This design was run with modified .lib files in place of the original ASAP7 PDK's. Gate delays, capacitances and power were changed (see the excerpt below), so these are not the results of the original ASAP7. The PDK's .lef, .gds and wire RC files are unchanged.

--- src/rtl/piso_pkg.sv ---
// piso_pkg: shared types and helpers for the parallel-in serial-out transmitter.
//   state_e : transmitter state (IDLE, SHIFT)
//   cnt_w() : width of the bits-remaining counter for a given word width
package piso_pkg;

    typedef enum logic {
        IDLE  = 1'b0,
        SHIFT = 1'b1
    } state_e;

    // Counter holds 0..WIDTH-1, so clog2(WIDTH) bits suffice (WIDTH >= 2).
    function automatic int unsigned cnt_w(input int unsigned width);
        return $clog2(width);
    endfunction

endpackage : piso_pkg

--- src/rtl/piso_tx_if.sv ---
// piso_tx_if: load handshake and serial output bundle of piso_tx.
//   din         : parallel word to transmit
//   load_valid  : din is valid this cycle
//   load_ready  : transmitter accepts din at the next rising edge
//   sout        : serial data bit
//   sout_valid  : sout carries a valid data bit
//   frame_start : first bit of a word is on sout
//   frame_done  : last bit of a word is on sout
//   busy        : transmitter is shifting
// master = word source / serial sink, slave = transmitter.
interface piso_tx_if #(
    parameter int unsigned WIDTH = 4
);

    logic [WIDTH-1:0] din;
    logic             load_valid;
    logic             load_ready;
    logic             sout;
    logic             sout_valid;
    logic             frame_start;
    logic             frame_done;
    logic             busy;

    modport master (
        output din,
        output load_valid,
        input  load_ready,
        input  sout,
        input  sout_valid,
        input  frame_start,
        input  frame_done,
        input  busy
    );

    modport slave (
        input  din,
        input  load_valid,
        output load_ready,
        output sout,
        output sout_valid,
        output frame_start,
        output frame_done,
        output busy
    );

endinterface : piso_tx_if

--- src/rtl/piso_tx.sv ---
// piso_tx: parallel-in serial-out transmitter.
// Accepts a WIDTH-bit word on a valid/ready handshake and shifts it out one
// bit per clock, qualified by sout_valid with frame_start/frame_done markers.
// A new word may be accepted during the last bit of the current one, giving
// gapless back-to-back frames.
//   clk : rising-edge clock
//   rst : asynchronous active-low reset
//   bus : piso_tx_if slave modport (load handshake + serial outputs)
// Parameters:
//   WIDTH     : word width in bits (>= 2)
//   MSB_FIRST : 1 = din[WIDTH-1] first, 0 = din[0] first
module piso_tx
    import piso_pkg::*;
#(
    parameter int unsigned WIDTH     = 4,
    parameter bit          MSB_FIRST = 1'b1
) (
    input  logic       clk,
    input  logic       rst,
    piso_tx_if.slave   bus
);

    localparam int unsigned      CNT_W    = cnt_w(WIDTH);
    localparam logic [CNT_W-1:0] CNT_LAST = CNT_W'(WIDTH - 1);

    state_e           state_q, state_d;
    logic [WIDTH-1:0] shreg_q, shreg_d;
    logic [CNT_W-1:0] cnt_q,   cnt_d;

    logic ready;
    logic accept;
    logic sout_w;
    logic sout_valid_w;
    logic frame_start_w;
    logic frame_done_w;
    logic busy_w;

    // State, shift register and bits-remaining counter.
    always_ff @(posedge clk or negedge rst) begin
        if (!rst) begin
            state_q <= IDLE;
            shreg_q <= '0;
            cnt_q   <= '0;
        end else begin
            state_q <= state_d;
            shreg_q <= shreg_d;
            cnt_q   <= cnt_d;
        end
    end

    // Next-state, handshake and output decode.
    always_comb begin
        state_d       = state_q;
        shreg_d       = shreg_q;
        cnt_d         = cnt_q;
        sout_w        = 1'b0;
        sout_valid_w  = 1'b0;
        frame_start_w = 1'b0;
        frame_done_w  = 1'b0;
        busy_w        = 1'b0;

        // Ready while idle, or on the last bit so the next word follows with no gap.
        ready  = (state_q == IDLE) || (cnt_q == '0);
        accept = bus.load_valid && ready;

        unique case (state_q)
            IDLE: begin
                if (accept) begin
                    state_d = SHIFT;
                    shreg_d = bus.din;
                    cnt_d   = CNT_LAST;
                end
            end
            SHIFT: begin
                sout_w        = MSB_FIRST ? shreg_q[WIDTH-1] : shreg_q[0];
                sout_valid_w  = 1'b1;
                busy_w        = 1'b1;
                frame_start_w = (cnt_q == CNT_LAST);
                frame_done_w  = (cnt_q == '0);

                if (cnt_q != '0) begin
                    // Move the next bit to the output end, zero-filling behind it.
                    shreg_d = MSB_FIRST ? {shreg_q[WIDTH-2:0], 1'b0}
                                        : {1'b0, shreg_q[WIDTH-1:1]};
                    cnt_d   = cnt_q - CNT_W'(1);
                end else if (accept) begin
                    shreg_d = bus.din;
                    cnt_d   = CNT_LAST;
                end else begin
                    state_d = IDLE;
                    shreg_d = '0;
                end
            end
        endcase
    end

    assign bus.load_ready  = ready;
    assign bus.sout        = sout_w;
    assign bus.sout_valid  = sout_valid_w;
    assign bus.frame_start = frame_start_w;
    assign bus.frame_done  = frame_done_w;
    assign bus.busy        = busy_w;

endmodule : piso_tx

--- src/flat_wrapper.sv ---
// flat-port wrapper written by rule: the top's interface ports become plain ports
module piso_tx_flat import piso_pkg::*;
#(
    parameter int unsigned WIDTH     = 4,
    parameter bit          MSB_FIRST = 1'b1
)
  (clk, rst, bus_din, bus_load_valid, bus_load_ready, bus_sout, bus_sout_valid, bus_frame_start, bus_frame_done, bus_busy);
  piso_tx_if #(.WIDTH(WIDTH)) bus_i ();
  input  logic clk;
  input  logic rst;
  input wire logic [$bits(bus_i.din)-1:0] bus_din;
  input wire logic [$bits(bus_i.load_valid)-1:0] bus_load_valid;
  output wire logic [$bits(bus_i.load_ready)-1:0] bus_load_ready;
  output wire logic [$bits(bus_i.sout)-1:0] bus_sout;
  output wire logic [$bits(bus_i.sout_valid)-1:0] bus_sout_valid;
  output wire logic [$bits(bus_i.frame_start)-1:0] bus_frame_start;
  output wire logic [$bits(bus_i.frame_done)-1:0] bus_frame_done;
  output wire logic [$bits(bus_i.busy)-1:0] bus_busy;
  assign bus_i.din = bus_din;
  assign bus_i.load_valid = bus_load_valid;
  assign bus_load_ready = bus_i.load_ready;
  assign bus_sout = bus_i.sout;
  assign bus_sout_valid = bus_i.sout_valid;
  assign bus_frame_start = bus_i.frame_start;
  assign bus_frame_done = bus_i.frame_done;
  assign bus_busy = bus_i.busy;
  piso_tx #(.WIDTH(WIDTH), .MSB_FIRST(MSB_FIRST)) u_core (.clk(clk), .rst(rst), .bus(bus_i));
endmodule
--- config.mk ---
export PLATFORM = asap7
export DESIGN_NAME = piso_tx_flat
export DESIGN_NICKNAME = d
export VERILOG_FILES = /design/src/rtl/piso_pkg.sv /design/src/rtl/piso_tx_if.sv /design/src/rtl/piso_tx.sv /design/src/flat_wrapper.sv
export SDC_FILE = /design/constraint.sdc
export NUM_CORES = 1
export LEC_CHECK = 0
export BUFFER_PORTS_ARGS = -buffer_cell BUFx2_ASAP7_75t_R
export CORE_AREA = 1 1 5.1 5.3
export CORNER = TC
export DETAILED_ROUTE_END_ITERATION = 8
export DIE_AREA = 0 0 6.1 6.3
export GPL_TIMING_DRIVEN = 0
export RECOVER_POWER = 50
export SLEW_MARGIN = 20
export SYNTH_ARGS = -nofsm -noshare
export SYNTH_HDL_FRONTEND = slang
export SYNTH_SLANG_ARGS = --single-unit
export TC_NLDM_LIB_FILES = /design/modified/asap7sc7p5t_AO_RVT_TT_nldm_211120.lib /design/modified/asap7sc7p5t_INVBUF_RVT_TT_nldm_220122.lib /design/modified/asap7sc7p5t_OA_RVT_TT_nldm_211120.lib /design/modified/asap7sc7p5t_SIMPLE_RVT_TT_nldm_211120.lib /design/modified/asap7sc7p5t_SEQ_RVT_TT_nldm_220123.lib
export TNS_END_PERCENT = 10
--- constraint.sdc ---
# times in ps, capacitances in fF
create_clock -name clk -period 185 [get_ports clk]
set_input_delay 9.25 -clock clk [delete_from_list [all_inputs] [get_ports clk]]
set_output_delay 9.25 -clock clk [all_outputs]
set_load 1 [all_outputs]
--- asap7_excerpts/config.mk ---
# From asap7/config.mk (excerpt)
# The design's config.mk overrides what is set with ?=.
export DONT_USE_CELLS          = *x1p*_ASAP7* *xp*_ASAP7*
export DONT_USE_CELLS          += SDF* ICG*
export MIN_ROUTING_LAYER       ?= M2
export MIN_CLK_ROUTING_LAYER   ?= M4
export MAX_ROUTING_LAYER       ?= M7
--- asap7_excerpts/tech.lef ---
# From asap7/lef/asap7_tech_1x_201209.lef (excerpt)
LAYER M1
  TYPE ROUTING ;
  DIRECTION VERTICAL ;
  PITCH 0.036 ;
  WIDTH 0.018 ;
END M1
LAYER M2
  TYPE ROUTING ;
  DIRECTION HORIZONTAL ;
  WIDTH 0.018 ;
  PITCH 0.045 0.036 ;
END M2
LAYER M3
  TYPE ROUTING ;
  DIRECTION VERTICAL ;
  PITCH 0.036 ;
  WIDTH 0.018 ;
END M3
LAYER M4
  TYPE ROUTING ;
  DIRECTION HORIZONTAL ;
  PITCH 0.048 ;
  WIDTH 0.024 ;
END M4
LAYER M5
  TYPE ROUTING ;
  DIRECTION VERTICAL ;
  PITCH 0.048 ;
  WIDTH 0.024 ;
END M5
LAYER M6
  TYPE ROUTING ;
  DIRECTION HORIZONTAL ;
  PITCH 0.064 ;
  WIDTH 0.032 ;
END M6
LAYER M7
  TYPE ROUTING ;
  DIRECTION VERTICAL ;
  PITCH 0.064 ;
  WIDTH 0.032 ;
  TYPE ROUTING ;
  DIRECTION VERTICAL ;
END M7
# From asap7/lef/asap7sc7p5t_28_R_1x_220121a.lef (excerpt)
SITE asap7sc7p5t
  CLASS CORE ;
  SIZE 0.054 BY 0.270 ;
END asap7sc7p5t
--- asap7_excerpts/setRC.tcl ---
# From asap7/setRC.tcl (excerpt)
# kohm/um and fF/um, for estimates until the routed wires are extracted.
set_layer_rc -layer M2 -resistance 4.62311E-02 -capacitance 1.84542E-01
set_layer_rc -layer M3 -resistance 3.63251E-02 -capacitance 1.53955E-01
set_layer_rc -layer M4 -resistance 2.03083E-02 -capacitance 1.89434E-01
set_layer_rc -layer M5 -resistance 1.93005E-02 -capacitance 1.71593E-01
set_layer_rc -layer M6 -resistance 1.18619E-02 -capacitance 1.76146E-01
set_layer_rc -layer M7 -resistance 1.25311E-02 -capacitance 1.47030E-01
set_wire_rc -signal -resistance 3.23151E-02 -capacitance 1.73323E-01
set_wire_rc -clock -resistance 5.13971E-02 -capacitance 1.44549E-01
--- asap7_excerpts/modified/cells.lib ---
/* Modified .lib (not the original ASAP7 values) */
/* An excerpt, not the whole library; the values are the modified ones that the flow read. Cells:
   for some kinds of gate, the type with the most total area after synthesis of the first run. Some
   cells of the worst setup path after layout of the first run are included. Delay tables are given
   for some arcs of that path, cut to the rows and columns near its slews and loads. The other
   tables are samples, cut to their first index points. Units and nominal conditions, the same in
   each file, are given once. Everything else is left out. */
/* /design/modified/asap7sc7p5t_AO_RVT_TT_nldm_211120.lib (modified) */
library (asap7sc7p5t_AO_RVT_TT_nldm_211120) {
  delay_model : table_lookup;
  capacitive_load_unit (1,ff);
  leakage_power_unit : "1pW";
  time_unit : "1ps";
  voltage_unit : "1V";
  nom_voltage : 0.7;
  lu_table_template (delay_template_7x7_x1) {
    variable_1 : input_net_transition;
    variable_2 : total_output_net_capacitance;
  }
  power_lut_template (power_template_7x7_x1) {
    variable_1 : input_transition_time;
    variable_2 : total_output_net_capacitance;
  }
  cell (AO221x2_ASAP7_75t_R) {
    area : 0.16038;
    leakage_power () {
      value : 124.451;
    }
    pin (Y) {
      direction : output;
      function : "(A1 * A2) + (B1 * B2) + (C)";
      timing () {
        related_pin : "A1";
        timing_sense : positive_unate;
        timing_type : combinational;
        cell_rise (delay_template_7x7_x1) {
          index_1 ("5, 10");
          index_2 ("1.44, 2.88, 5.76");
          values ( \
            "20.9826, 23.8005, 28.444", \
            "21.9738, 24.786, 29.4379" \
          );
        }
      }
      internal_power () {
        related_pin : "C";
        when : "(!A1 * !A2 * !B1 * !B2)";
        rise_power (power_template_7x7_x1) {
          index_1 ("5, 10, 20");
          index_2 ("1.44, 2.88, 5.76");
          values ( \
            "0.168777, 0.176343, 0.184413", \
            "0.166749, 0.173915, 0.182211", \
            "0.161004, 0.166597, 0.173852" \
          );
        }
      }
    }
    pin (A1) {
      direction : input;
      capacitance : 0.438356;
    }
    pin (A2) {
      direction : input;
      capacitance : 0.406535;
    }
    pin (B1) {
      direction : input;
      capacitance : 0.48133;
    }
    pin (B2) {
      direction : input;
      capacitance : 0.450786;
    }
    pin (C) {
      direction : input;
      capacitance : 0.447593;
    }
  }
}
/* /design/modified/asap7sc7p5t_INVBUF_RVT_TT_nldm_220122.lib (modified) */
library (asap7sc7p5t_INVBUF_RVT_TT_nldm_211120) {
  lu_table_template (delay_template_7x7_x1) {
    variable_1 : input_net_transition;
    variable_2 : total_output_net_capacitance;
  }
  cell (BUFx2_ASAP7_75t_R) {
    area : 0.0729;
    pin (Y) {
      direction : output;
      function : "A";
      timing () {
        related_pin : "A";
        timing_sense : positive_unate;
        timing_type : combinational;
        cell_rise (delay_template_7x7_x1) {
          index_1 ("10, 20");
          index_2 ("1.44, 2.88, 5.76");
          values ( \
            "12.878, 15.1118, 19.299", \
            "15.1012, 17.3502, 21.4439" \
          );
        }
      }
    }
    pin (A) {
      direction : input;
      capacitance : 0.715934;
    }
  }
  cell (BUFx6f_ASAP7_75t_R) {
    area : 0.1458;
    leakage_power () {
      value : 245.563;
    }
    pin (Y) {
      direction : output;
      function : "A";
      timing () {
        related_pin : "A";
        timing_sense : positive_unate;
        timing_type : combinational;
        cell_fall (delay_template_7x7_x1) {
          index_1 ("20, 40");
          index_2 ("2.88, 5.76, 11.52");
          values ( \
            "14.4571, 15.9657, 18.5278", \
            "18.5461, 20.1296, 22.7807" \
          );
        }
      }
    }
    pin (A) {
      direction : input;
      capacitance : 1.61185;
    }
  }
  cell (INVx1_ASAP7_75t_R) {
    area : 0.04374;
    leakage_power () {
      value : 22.5099;
    }
    pin (Y) {
      direction : output;
      function : "!A";
      timing () {
        related_pin : "A";
        timing_sense : negative_unate;
        timing_type : combinational;
        cell_rise (delay_template_7x7_x1) {
          index_1 ("5, 10, 20");
          index_2 ("2.88, 5.76");
          values ( \
            "10.5913, 18.3434", \
            "11.7728, 19.5418", \
            "14.3919, 22.0711" \
          );
        }
      }
    }
    pin (A) {
      direction : input;
      capacitance : 0.886497;
    }
  }
}
/* /design/modified/asap7sc7p5t_OA_RVT_TT_nldm_211120.lib (modified) */
library (asap7sc7p5t_OA_RVT_TT_nldm_211120) {
  lu_table_template (delay_template_7x7_x1) {
    variable_1 : input_net_transition;
    variable_2 : total_output_net_capacitance;
  }
  cell (OA211x2_ASAP7_75t_R) {
    area : 0.11664;
    leakage_power () {
      value : 114.081;
    }
    pin (Y) {
      direction : output;
      function : "(A1 * B * C) + (A2 * B * C)";
      timing () {
        related_pin : "A1";
        timing_sense : positive_unate;
        timing_type : combinational;
        cell_rise (delay_template_7x7_x1) {
          index_1 ("5, 10");
          index_2 ("1.44, 2.88");
          values ( \
            "27.6122, 32.0065", \
            "29.0911, 33.4909" \
          );
        }
      }
    }
    pin (A1) {
      direction : input;
      capacitance : 0.53202;
    }
    pin (A2) {
      direction : input;
      capacitance : 0.56343;
    }
    pin (B) {
      direction : input;
      capacitance : 0.429255;
    }
    pin (C) {
      direction : input;
      capacitance : 0.440855;
    }
  }
}
/* /design/modified/asap7sc7p5t_SIMPLE_RVT_TT_nldm_211120.lib (modified) */
library (asap7sc7p5t_SIMPLE_RVT_TT_nldm_211120) {
  lu_table_template (delay_template_7x7_x1) {
    variable_1 : input_net_transition;
    variable_2 : total_output_net_capacitance;
  }
  power_lut_template (power_template_7x7_x1) {
    variable_1 : input_transition_time;
    variable_2 : total_output_net_capacitance;
  }
  cell (AND2x2_ASAP7_75t_R) {
    area : 0.08748;
    leakage_power () {
      value : 98.8588;
    }
    pin (Y) {
      direction : output;
      function : "(A * B)";
      internal_power () {
        related_pin : "B";
        rise_power (power_template_7x7_x1) {
          index_1 ("5, 10, 20");
          index_2 ("1.44, 2.88");
          values ( \
            "0.182101, 0.190345", \
            "0.178584, 0.186737", \
            "0.172248, 0.17698" \
          );
        }
      }
    }
    pin (A) {
      direction : input;
      capacitance : 0.449493;
    }
    pin (B) {
      direction : input;
      capacitance : 0.489479;
    }
  }
  cell (AND3x1_ASAP7_75t_R) {
    area : 0.08748;
    pin (Y) {
      direction : output;
      function : "(A * B * C)";
      timing () {
        related_pin : "A";
        timing_sense : positive_unate;
        timing_type : combinational;
        cell_rise (delay_template_7x7_x1) {
          index_1 ("10, 20, 40, 80");
          index_2 ("0.72, 1.44, 2.88");
          values ( \
            "16.9353, 19.731, 24.3988", \
            "19.0275, 21.7428, 26.4567", \
            "22.5847, 25.3816, 30.1551", \
            "27.3947, 30.1972, 35.0099" \
          );
        }
      }
    }
    pin (A) {
      direction : input;
      capacitance : 0.548472;
    }
    pin (B) {
      direction : input;
      capacitance : 0.514304;
    }
    pin (C) {
      direction : input;
      capacitance : 0.51363;
    }
  }
  cell (NAND2x1_ASAP7_75t_R) {
    area : 0.08748;
    leakage_power () {
      value : 71.1637;
    }
    pin (Y) {
      direction : output;
      function : "(!A) + (!B)";
      timing () {
        related_pin : "A";
        timing_sense : negative_unate;
        timing_type : combinational;
        cell_rise (delay_template_7x7_x1) {
          index_1 ("5, 10");
          index_2 ("0.72, 1.44");
          values ( \
            "8.92431, 11.4735", \
            "10.3995, 13.0324" \
          );
        }
      }
    }
    pin (A) {
      direction : input;
      capacitance : 0.970379;
    }
    pin (B) {
      direction : input;
      capacitance : 0.970524;
    }
  }
  cell (NOR2x1_ASAP7_75t_R) {
    area : 0.08748;
    leakage_power () {
      value : 73.8565;
    }
    pin (Y) {
      direction : output;
      function : "(!A * !B)";
      timing () {
        related_pin : "A";
        timing_sense : negative_unate;
        timing_type : combinational;
        cell_rise (delay_template_7x7_x1) {
          index_1 ("5, 10");
          index_2 ("0.72, 1.44");
          values ( \
            "9.8759, 12.8614", \
            "11.4759, 14.4849" \
          );
        }
      }
    }
    pin (A) {
      direction : input;
      capacitance : 1.39189;
    }
    pin (B) {
      direction : input;
      capacitance : 1.41388;
    }
  }
  cell (OR3x1_ASAP7_75t_R) {
    area : 0.08748;
    leakage_power () {
      value : 80.0171;
    }
    pin (Y) {
      direction : output;
      function : "(A) + (B) + (C)";
      timing () {
        related_pin : "A";
        timing_sense : positive_unate;
        timing_type : combinational;
        cell_rise (delay_template_7x7_x1) {
          index_1 ("5, 10, 20");
          index_2 ("0.72, 1.44, 2.88");
          values ( \
            "9.71243, 11.9464, 16.1919", \
            "10.9357, 13.1655, 17.4177", \
            "13.0344, 15.2696, 19.5265" \
          );
        }
      }
    }
    pin (A) {
      direction : input;
      capacitance : 0.603339;
    }
    pin (B) {
      direction : input;
      capacitance : 0.564123;
    }
    pin (C) {
      direction : input;
      capacitance : 0.564415;
    }
  }
  cell (TIEHIx1_ASAP7_75t_R) {
    area : 0.04374;
    leakage_power () {
      value : 0.47349;
    }
    pin (H) {
      direction : output;
      function : "1";
    }
  }
  cell (XOR2x2_ASAP7_75t_R) {
    area : 0.16038;
    leakage_power () {
      value : 150.756;
    }
    pin (Y) {
      direction : output;
      function : "(A * !B) + (!A * B)";
      timing () {
        related_pin : "A";
        timing_sense : positive_unate;
        timing_type : combinational;
        when : "!B";
        cell_rise (delay_template_7x7_x1) {
          index_1 ("5, 10, 20");
          index_2 ("1.44, 2.88");
          values ( \
            "21.7255, 25.41", \
            "22.8632, 26.5452", \
            "24.9727, 28.6376" \
          );
        }
      }
    }
    pin (A) {
      direction : input;
      capacitance : 1.22471;
    }
    pin (B) {
      direction : input;
      capacitance : 1.2928;
    }
  }
}
/* /design/modified/asap7sc7p5t_SEQ_RVT_TT_nldm_220123.lib (modified) */
library (asap7sc7p5t_SEQ_RVT_TT_nldm_220123) {
  lu_table_template (delay_template_7x7) {
    variable_1 : input_net_transition;
    variable_2 : total_output_net_capacitance;
  }
  power_lut_template (passive_power_template_7x1) {
    variable_1 : input_transition_time;
  }
  cell (DFFASRHQNx1_ASAP7_75t_R) {
    area : 0.37908;
    leakage_power () {
      value : 155.82;
    }
    pin (QN) {
      direction : output;
      function : "IQN";
      timing () {
        related_pin : "CLK";
        timing_sense : non_unate;
        timing_type : rising_edge;
        cell_fall (delay_template_7x7) {
          index_1 ("10, 20");
          index_2 ("0.72, 1.44, 2.88");
          values ( \
            "43.7625, 48.4849, 55.8458", \
            "46.482, 51.2057, 58.568" \
          );
        }
      }
    }
    pin (CLK) {
      direction : input;
      capacitance : 0.541592;
      internal_power () {
        when : "(!D * !RESETN * !SETN * !QN)";
        rise_power (passive_power_template_7x1) {
          index_1 ("5, 10");
          values ( \
            "0.19492, 0.192799" \
          );
        }
      }
    }
    pin (D) {
      direction : input;
      capacitance : 0.657164;
    }
    pin (RESETN) {
      direction : input;
      capacitance : 0.865554;
    }
    pin (SETN) {
      direction : input;
      capacitance : 1.26296;
    }
    ff (IQN,IQNN) {
      clear : "!SETN";
      clocked_on : "CLK";
      next_state : "!D";
      preset : "!RESETN";
    }
  }
}
The following results are with the modified .lib, not the original.
* Word level (Yosys, flattened, before mapping)
Cells that the tools add are included.
** Operators by class
- Add/subtract/negate cells :: 1
- Reduce and logical (&&, ||, !) cells :: 4
- Magnitude comparators :: 0
- Divide/modulo/power cells :: 0
- Shift operators :: 0
- $mul :: 0
- Bitwise gates (word level) :: 1
- Multiplexer cells :: 14
- Eq/ne operators :: 2
** Operators by type and width (number)
- two-way mux 4 bit :: 3
- one-hot mux 4 bit (2 select lines) :: 1
- two-way mux 1 bit :: 6
- two-way mux 2 bit :: 2
- one-hot mux 2 bit (2 select lines) :: 1
- == test 2 bit (second input constant) :: 1
- zero test 2 bit :: 1
- inequality test 2 x 1 -> 1 bit (second input constant) :: 1
- one-hot mux 1 bit (2 select lines) :: 1
- nonzero test 2 bit :: 1
- subtractor 2 x 1 -> 2 bit (second input constant) :: 1
- logical AND 1 bit :: 1
- logical OR 1 bit :: 1
- NOT 1 bit :: 1
** Storage, ports and cells
- Bits in latches :: 0
- Register bits after elaboration :: 7
- Memory bits (writable) :: 0
- Memory bits (read-only) :: 0
- Memories kept :: 0
- Bits of input ports :: 7

* Longest topological paths before layout
Gate-level depths: netlist of the first run.
- Word-level depth :: 6
- Gate-level depth with buffers :: 5
- Depth with buffers taken out :: 3

* Least setup slack after synthesis of the first run
Ideal clock, no wire load.
- Path kind :: register to register
- Start :: reg u_core.cnt_q[0]
- End :: reg u_core.cnt_q[0]
- Data required time :: 169.6 ps
- Setup time :: 15.4 ps
- Clock period less this slack :: 136.1 ps
- Stages on the path, launching flop included :: 3
- Slack :: 48.9 ps
- Arrival :: 120.7 ps
- Path through :: DFFASRHQNx1 OA211x2 AOI21x1
** On the way
- Word-level cells in the longest chain between the ends :: 6
- Elaborated cells between the ends (all ways) :: 8
- Classes of those cells :: 1 x add/sub; 3 x mux; 4 x reduce/logical
** RTL lines
- start: declaration :: RTL line piso_tx.sv:28 : logic [CNT_W-1:0] cnt_q, cnt_d;
- start signal: assignment :: RTL line piso_tx.sv:47 : cnt_q <= cnt_d;
- zero test 2 bit :: RTL line piso_tx.sv:63 : ready = (state_q == IDLE) || (cnt_q == '0);
- logical OR 1 bit :: RTL line piso_tx.sv:63
- logical AND 1 bit :: RTL line piso_tx.sv:64 : accept = bus.load_valid && ready;
- two-way mux 2 bit
- two-way mux 2 bit :: RTL line piso_tx.sv:81 : if (cnt_q != '0) begin
- one-hot mux 2 bit (2 select lines) (*) :: RTL line piso_tx.sv:66 : unique case (state_q)
- net u_core.cnt_d[0] :: RTL line piso_tx.sv:28
The timed path passes the listed nets; every way through them passes the cells marked *.
A chain may end at the register's enable or synchronous reset.

* Final worst setup path of the first run
- Start :: reg u_core.state_q
- End :: out bus_frame_done
** On the way
- Word-level cells in the longest chain between the ends :: 1
** RTL lines
- start: declaration :: RTL line piso_tx.sv:26 : state_e state_q, state_d;
- start signal: assignment :: RTL line piso_tx.sv:45 : state_q <= state_d;
- two-way mux 1 bit :: RTL line piso_tx.sv:66
- end: declaration :: RTL line flat_wrapper.sv:17 : output wire logic [$bits(bus_i.frame_done)-1:0] bus_frame_done;
Every way passes these cells.

* Use of the excerpt's cells after synthesis of the first run
** Instances and area
- DFFASRHQNx1 :: number 7, area of all instances 2.654 um^2
- AND2x2 :: number 4, area of all instances 0.350 um^2
- AND3x1 :: number 4, area of all instances 0.350 um^2
- AO221x2 :: number 2, area of all instances 0.321 um^2
- INVx1 :: number 6, area of all instances 0.262 um^2
- NOR2x1 :: number 2, area of all instances 0.175 um^2
- OR3x1 :: number 2, area of all instances 0.175 um^2
- XOR2x2 :: number 1, area of all instances 0.160 um^2
- BUFx6f :: number 1, area of all instances 0.146 um^2
- OA211x2 :: number 1, area of all instances 0.117 um^2
- NAND2x1 :: number 1, area of all instances 0.087 um^2
- BUFx2 :: number 1, area of all instances 0.073 um^2
- TIEHIx1 :: number 1, area of all instances 0.044 um^2
- types not in the excerpt (9) :: number 10, area of all instances 1.035 um^2
- total :: number 43, area of all instances 5.949 um^2

* Cell delays on the worst setup path of the routed design of the first run
With extracted wires. A load is pins plus wire; the timer also models wire resistance, so a delay can differ from the table's value at that load.
** Start of the path
- Path kind :: register to output
- Launch clock arrival :: 26.1 ps
** Arc by arc
- DFFASRHQNx1 :: arc CLK to QN, edges rise to fall, input wire delay 0.0 ps, input transition 11.8 ps, load 1.74 fF, arc delay 50.5 ps
- BUFx6f :: arc A to Y, edges fall to fall, input wire delay 0.2 ps, input transition 24.6 ps, load 8.29 fF, arc delay 17.6 ps
- INVx1 :: arc A to Y, edges fall to rise, input wire delay 1.2 ps, input transition 11.2 ps, load 4.34 fF, arc delay 15.9 ps
- AND3x1 :: arc A to Y, edges rise to rise, input wire delay 0.3 ps, input transition 28.8 ps, load 0.80 fF, arc delay 20.9 ps
- BUFx2 :: arc A to Y, edges rise to rise, input wire delay 0.0 ps, input transition 10.3 ps, load 1.14 fF, arc delay 12.5 ps
** End of the path
- Arrival :: 145.0 ps
- Data required time :: 175.8 ps
- Slack :: 30.7 ps

The following results are with the modified .lib, not the original.
==> flow_summary.json, run 1 <==
{
  "port_buffers": 12,
  "maxSlewViolCount": 0,
  "clock_path_buffers": 2,
  "fp-row-count": 15,
  "syn_area_um2": 5.95,
  "yosysSeqAreaShare_pct": 44.6,
  "cts_inserted_buffers": 3,
  "power_leakage_nw": 3.53,
  "r2r_cells": 2,
  "dpl-instance-area_um2": 7.96,
  "pre_cts_ws_ps": 43.6,
  "crit_start": "u_core.state_q",
  "final-seq-area_um2": 2.65,
  "vias": 458,
  "die_h_um": 6.30,
  "fillers": 110,
  "grt_pass1_vias": 512,
  "fin_ws_ps": 30.7,
  "status": "completed",
  "fin_setup_tns_ps": 0,
  "drt_wl_total_um": 116,
  "synth-main-ff-cell": "DFFASRHQNx1",
  "start_kind": "flip-flop",
  "yosys_warnings": 1,
  "drive_above_1_share_pct": 49.3,
  "cts.repair.resized": 0,
  "slew_headroom_pct": 83.0,
  "avgSynthCellArea_um2": 0.138,
  "drc_errors": 0,
  "multi_input_area_um2": 2.55,
  "core_um2": 16.4,
  "clk_pin_slew_ps": 12,
  "initial_core_util_pct": 36.3,
  "dieArea_um2": 38.4,
  "dpl.hpwl_um": 84.9,
  "diodes": 0,
  "crit_required_ps": 176,
  "powerDensity_nw_per_um2": 28100,
  "grt_max_degree": 11,
  "peakVddDrop_mv": 5.02,
  "period_needed_ps": 154,
  "areaGrowthSynthToFinish_pct": 43.6,
  "placedCellCount": 91,
  "regToRegEndpoint": "u_core.cnt_q[0]",
  "ff2ff_setup_slack_ps": 43,
  "finalHoldViolations": 0,
  "htree_num_levels": 1,
  "finalPower_w": 0.000240,
  "setup_viol": 0,
  "viasPerCell": 4.63,
  "synthArstFlopShare_pct": 100,
  "layout_common_cells": "BUFx2 (21), DFFASRHQNx1 (7), TIEHIx1 (7)",
  "grt_setup_unrepaired": "no",
  "path_max_fanout": 10,
  "r2r_start": "u_core.cnt_q[0]",
  "layout_commonest_cell": "BUFx2",
  "grt_overflow": 0,
  "cts_tree": "done",
  "num_io_pins": 13,
  "place_congestion": 0.469,
  "critPathKind": "reg2out",
  "root_buffer": "BUFx2",
  "cp-end-kind": "output port",
  "ant_nets": 0,
  "ys_types": 22,
  "synth_cells": 43,
  "fin_worst_skew_ps": 1.64,
  "worst_pin_slew_ps": 54.6,
  "crit_path_end": "bus_frame_done",
  "instances_no_fill": 99,
  "cts.sinks": 7,
  "drv_cap": 0,
  "hp-class": "in2reg",
  "post-route-period-util_pct": 83.4,
  "grt_use_total_pct": 4.43,
  "grt_pass1_wl_um": 205,
  "wl_per_cell_um": 1.17,
  "synth.ff_latch_count": 7,
  "design_area_um2": 8.54,
  "drt_pre_antenna_iters": 2,
  "clk_latency_ps": 26,
  "max_freq_mhz": 6480,
  "die_x_um": 6.10,
  "drt-initial-drc-count": 7,
  "fin_nets": 77,
  "critPathArrivalTime_ps": 145
}
per-layer routing:
metal	GRT usage [%]	wire length, µm
M2	8.19	40
M3	8.46	57
M4	1.83	11
M5	3.37	7
M6	0	0
M7	0	0
cell families (layout without fill, tap and decap cells):
kind of cell / after synthesis / count (layout) / share of synthesized area [%]
AO/OA/AOI/OAI: 10 / 10 / 21.1
XOR/XNOR: 1 / 1 / 2.70
buffers and inverters: 11 / 31 / 11.8
flip-flops: 7 / 7 / 44.6
other: 1 / 7 / 0.735
AND/OR/NAND/NOR: 13 / 13 / 19.1
final cells by class:
type                       count  area share (%)
tie                            7            3.58
inverter                       8            4.61
timing repair buffer          16            13.7
sequential                     7            31.1
clock buffer                   4            3.41
tap                           30            10.2
multi-input combinational     24            29.9
buffer                         3            3.58
worst max-delay path, cell delays in order (launching register included):
cell	delay, ps
DFFASRHQNx1	50
BUFx6f	18
INVx1	16
AND3x1	21
BUFx2	12
Yosys cell counts (2+ instances only):
library cell	number	area (µm²)
AND2x2	4	0.350
AND3x1	4	0.350
AO221x2	2	0.321
AOI21x1	2	0.233
DFFASRHQNx1	7	2.65
INVx1	6	0.262
NOR2x1	2	0.175
OR3x1	2	0.175
state kept, by name, indices dropped and copies added (netlist names):
| name | count |
|---|---|
| u_core.state_q | 1 |
| u_core.shreg_q | 4 |
| u_core.cnt_q | 2 |
worst min-delay path by stage:
stage,start,end,slack (ps),cells past startpoint
6_report,bus_din[2],u_core.shreg_q[2],2,2
3_5_place_dp,rst,u_core.shreg_q[1],7,1
4_1_cts,bus_din[3],u_core.shreg_q[3],0.06,2
3_3_place_gp,rst,u_core.shreg_q[1],7,1
2_1_floorplan,rst,u_core.cnt_q[0],-8,0
5_1_grt,bus_din[2],u_core.shreg_q[2],1,2
through the flow:
step	utilization (%)	hold WS, ps
2_1_floorplan	-	-7.89
3_3_place_gp	48.5	7.25
3_5_place_dp	48.5	7.24
4_1_cts	51.6	0.0649
5_1_grt	52.1	1.38
6_report	52.1	2.07
where the power goes:
part	internal [W]	total, W	leakage (nW)	switching, W
Combinational	0.0000670	0.000127	2.72	0.0000597
Sequential	0.0000508	0.0000737	0.640	0.0000230
Clock	0.0000185	0.0000395	0.164	0.0000210
Total	0.000136	0.000240	3.53	0.000104
timing repair:
action | 4_1_cts | 5_1_grt
setup buffers | 0 | 0
hold buffers | 3 | 1
setup endpoints to repair | 0 | 0
hold endpoints to repair | 7 | 1
Note: power is estimated with default switching activity, not from simulation.
==> run 2: changes to the inputs <==
- clock period: 185 -> 140 ps (I/O delays scaled with it)
The following results are with the modified .lib, not the original.
==> run 2 against run 1 <==
Register-to-register slack worse by 38 ps. Cell area up 6.8%. First-iteration DRC count stayed put. Sequential share of layout area down 2.0 points. Flip-flop and latch count unchanged. Die area did not move. Final cell count grew 6.1%. Wire length rose by 3.4%. Count of clock-buffer cells in the layout is the same. Non-clock buffer count up 6.
==> flow_summary.json, run 2 (synthesis gave the netlist of run 1 again) <==
{
  "worst_pin_slew_ps": 32.2,
  "path_cells": "BUFx6f, INVx3, AND3x1, BUFx2",
  "finalHoldViolations": 0,
  "peakVddDrop_mv": 6.84,
  "cts_inserted_buffers": 3,
  "crit_buf_inv": 3,
  "die_h_um": 6.30,
  "place_congestion": 0.469,
  "setup_viol": 0,
  "status": "completed",
  "die_x_um": 6.10,
  "layout_commonest_cell": "BUFx2",
  "top_register": "u_core.shreg_q",
  "viasPerCell": 4.67,
  "path_max_fanout": 6,
  "hp-start": "bus_load_valid",
  "drc_errors": 0,
  "power_leakage_nw": 4.02,
  "fin_worst_skew_ps": 1.76,
  "clock_path_buffers": 2,
  "fin_nets": 83,
  "grt_overflow": 0,
  "drt_pre_antenna_iters": 2,
  "fin_setup_tns_ps": 0,
  "maxSlewViolCount": 0,
  "largest_register_ffs": 4,
  "num_io_pins": 13,
  "cpLargestDelayFamily": "flip-flops",
  "hold_ws_ps": 1.61,
  "drive_above_1_share_pct": 54.7,
  "biggestRegsByFlops": "u_core.shreg_q: 4 flops, u_core.cnt_q: 2 flops, u_core.state_q: 1 flops",
  "ff2ff_setup_slack_ps": 5,
  "clk_pin_slew_ps": 13,
  "powerDensity_nw_per_um2": 38700,
  "initial_core_util_pct": 36.3,
  "grt_pass1_wl_um": 209,
  "wl_per_cell_um": 1.14,
  "grt_setup_unrepaired": "yes",
  "slowest_stage": "DFFASRHQNx1",
  "port_buffers": 12,
  "drt-initial-drc-count": 7,
  "vias": 490,
  "crit_start": "u_core.state_q",
  "max_freq_mhz": 7190,
  "ant_nets": 0,
  "period_needed_ps": 139,
  "grt_pass1_vias": 520,
  "slew_headroom_pct": 89.9,
  "multi_input_area_um2": 2.55,
  "post-route-period-util_pct": 99.4,
  "areaGrowthSynthToFinish_pct": 53.4,
  "layout_common_cells": "BUFx2 (19), BUFx3 (9), DFFASRHQNx1 (7), TIEHIx1 (7), INVx1 (5)",
  "final_util_pct": 55.6,
  "grt_use_total_pct": 4.47,
  "diodes": 0,
  "core_um2": 16.4,
  "cp-end-kind": "output port",
  "crit_required_ps": 133,
  "drt_wl_total_um": 120,
  "finalPower_w": 0.000353,
  "cts.sinks": 7,
  "critPathArrivalTime_ps": 132,
  "drv_cap": 0,
  "r2r_start": "u_core.cnt_q[1]",
  "cts_tree": "done",
  "critPathMaxStageDelay_ps": 50,
  "htree_num_levels": 1,
  "clk_latency_ps": 27,
  "root_buffer": "BUFx2",
  "grt_max_degree": 8,
  "start_kind": "flip-flop",
  "dpl.hpwl_um": 84.9,
  "fp-row-count": 15,
  "final-seq-area_um2": 2.65,
  "hp-class": "in2reg",
  "dpl-instance-area_um2": 7.96,
  "critPathKind": "reg2out",
  "design_area_um2": 9.13,
  "fillers": 111,
  "dieArea_um2": 38.4
}
-- run 2: changes by cell type in the layout (fill, tap and decap cells not counted), sizes merged --
cell and delta:
BUF +6
-- run 2: path summary, 6_finish.rpt --
kind,to,cells past startpoint
setup reg to reg,u_core.shreg_q[1],4
setup / recovery,bus_frame_done,4
hold reg to reg,u_core.shreg_q[3],2
max in group asynchronous,u_core.state_q,4
min in group asynchronous,u_core.shreg_q[3],4
hold / removal,u_core.cnt_q[1],3
-- run 2: routing by layer --
layer  global-route usage [%]  vias up  wire, µm
M7                          0        -         0
M6                          0        0         0
M5                       3.37        0         6
M4                       1.95        8        11
M3                       8.71       25        59
M2                       7.98      259        42
M1                          -      198         -
-- run 2: final cells by class --
type | instances | share of cell area, %
Buffer | 3 | 3.35
Clock buffer | 4 | 3.19
Inverter | 8 | 4.63
Multi-Input combinational cell | 24 | 28.0
Sequential cell | 7 | 29.1
Tap cell | 30 | 9.58
Tie cell | 7 | 3.35
Timing Repair Buffer | 22 | 18.8
-- run 2: what timing repair did --
action,in CTS,in global routing
pin swaps,0,0
endpoints found under the setup margin,5,4
setup buffers,4,1
hold endpoints to repair,9,0
resized for setup,3,2
hold buffers,5,0
-- run 2: stage by stage --
step                      std cells  setup WS [ps]
final                           105          0.903
after global routing            105          -3.80
after CTS                       104         -0.131
after detailed placement         91          -1.37
after global placement           91         -0.440
after floorplan                  49           3.89
-- run 2: power by group --
| part | total [W] | leakage, nW | switching (W) | internal [W] |
|---|---|---|---|---|
| Combinational | 0.000219 | 3.22 | 0.000104 | 0.000115 |
| Clock | 0.0000519 | 0.164 | 0.0000274 | 0.0000244 |
| Sequential | 0.0000828 | 0.640 | 0.0000158 | 0.0000670 |
-- run 2: tightest hold or removal path, delay by kind of cell --
| kind | cells | cell delay, ps |
|---|---|---|
| buffers and inverters | 2 | 25 |
| AOI/OAI and AO/OA | 1 | 6 |
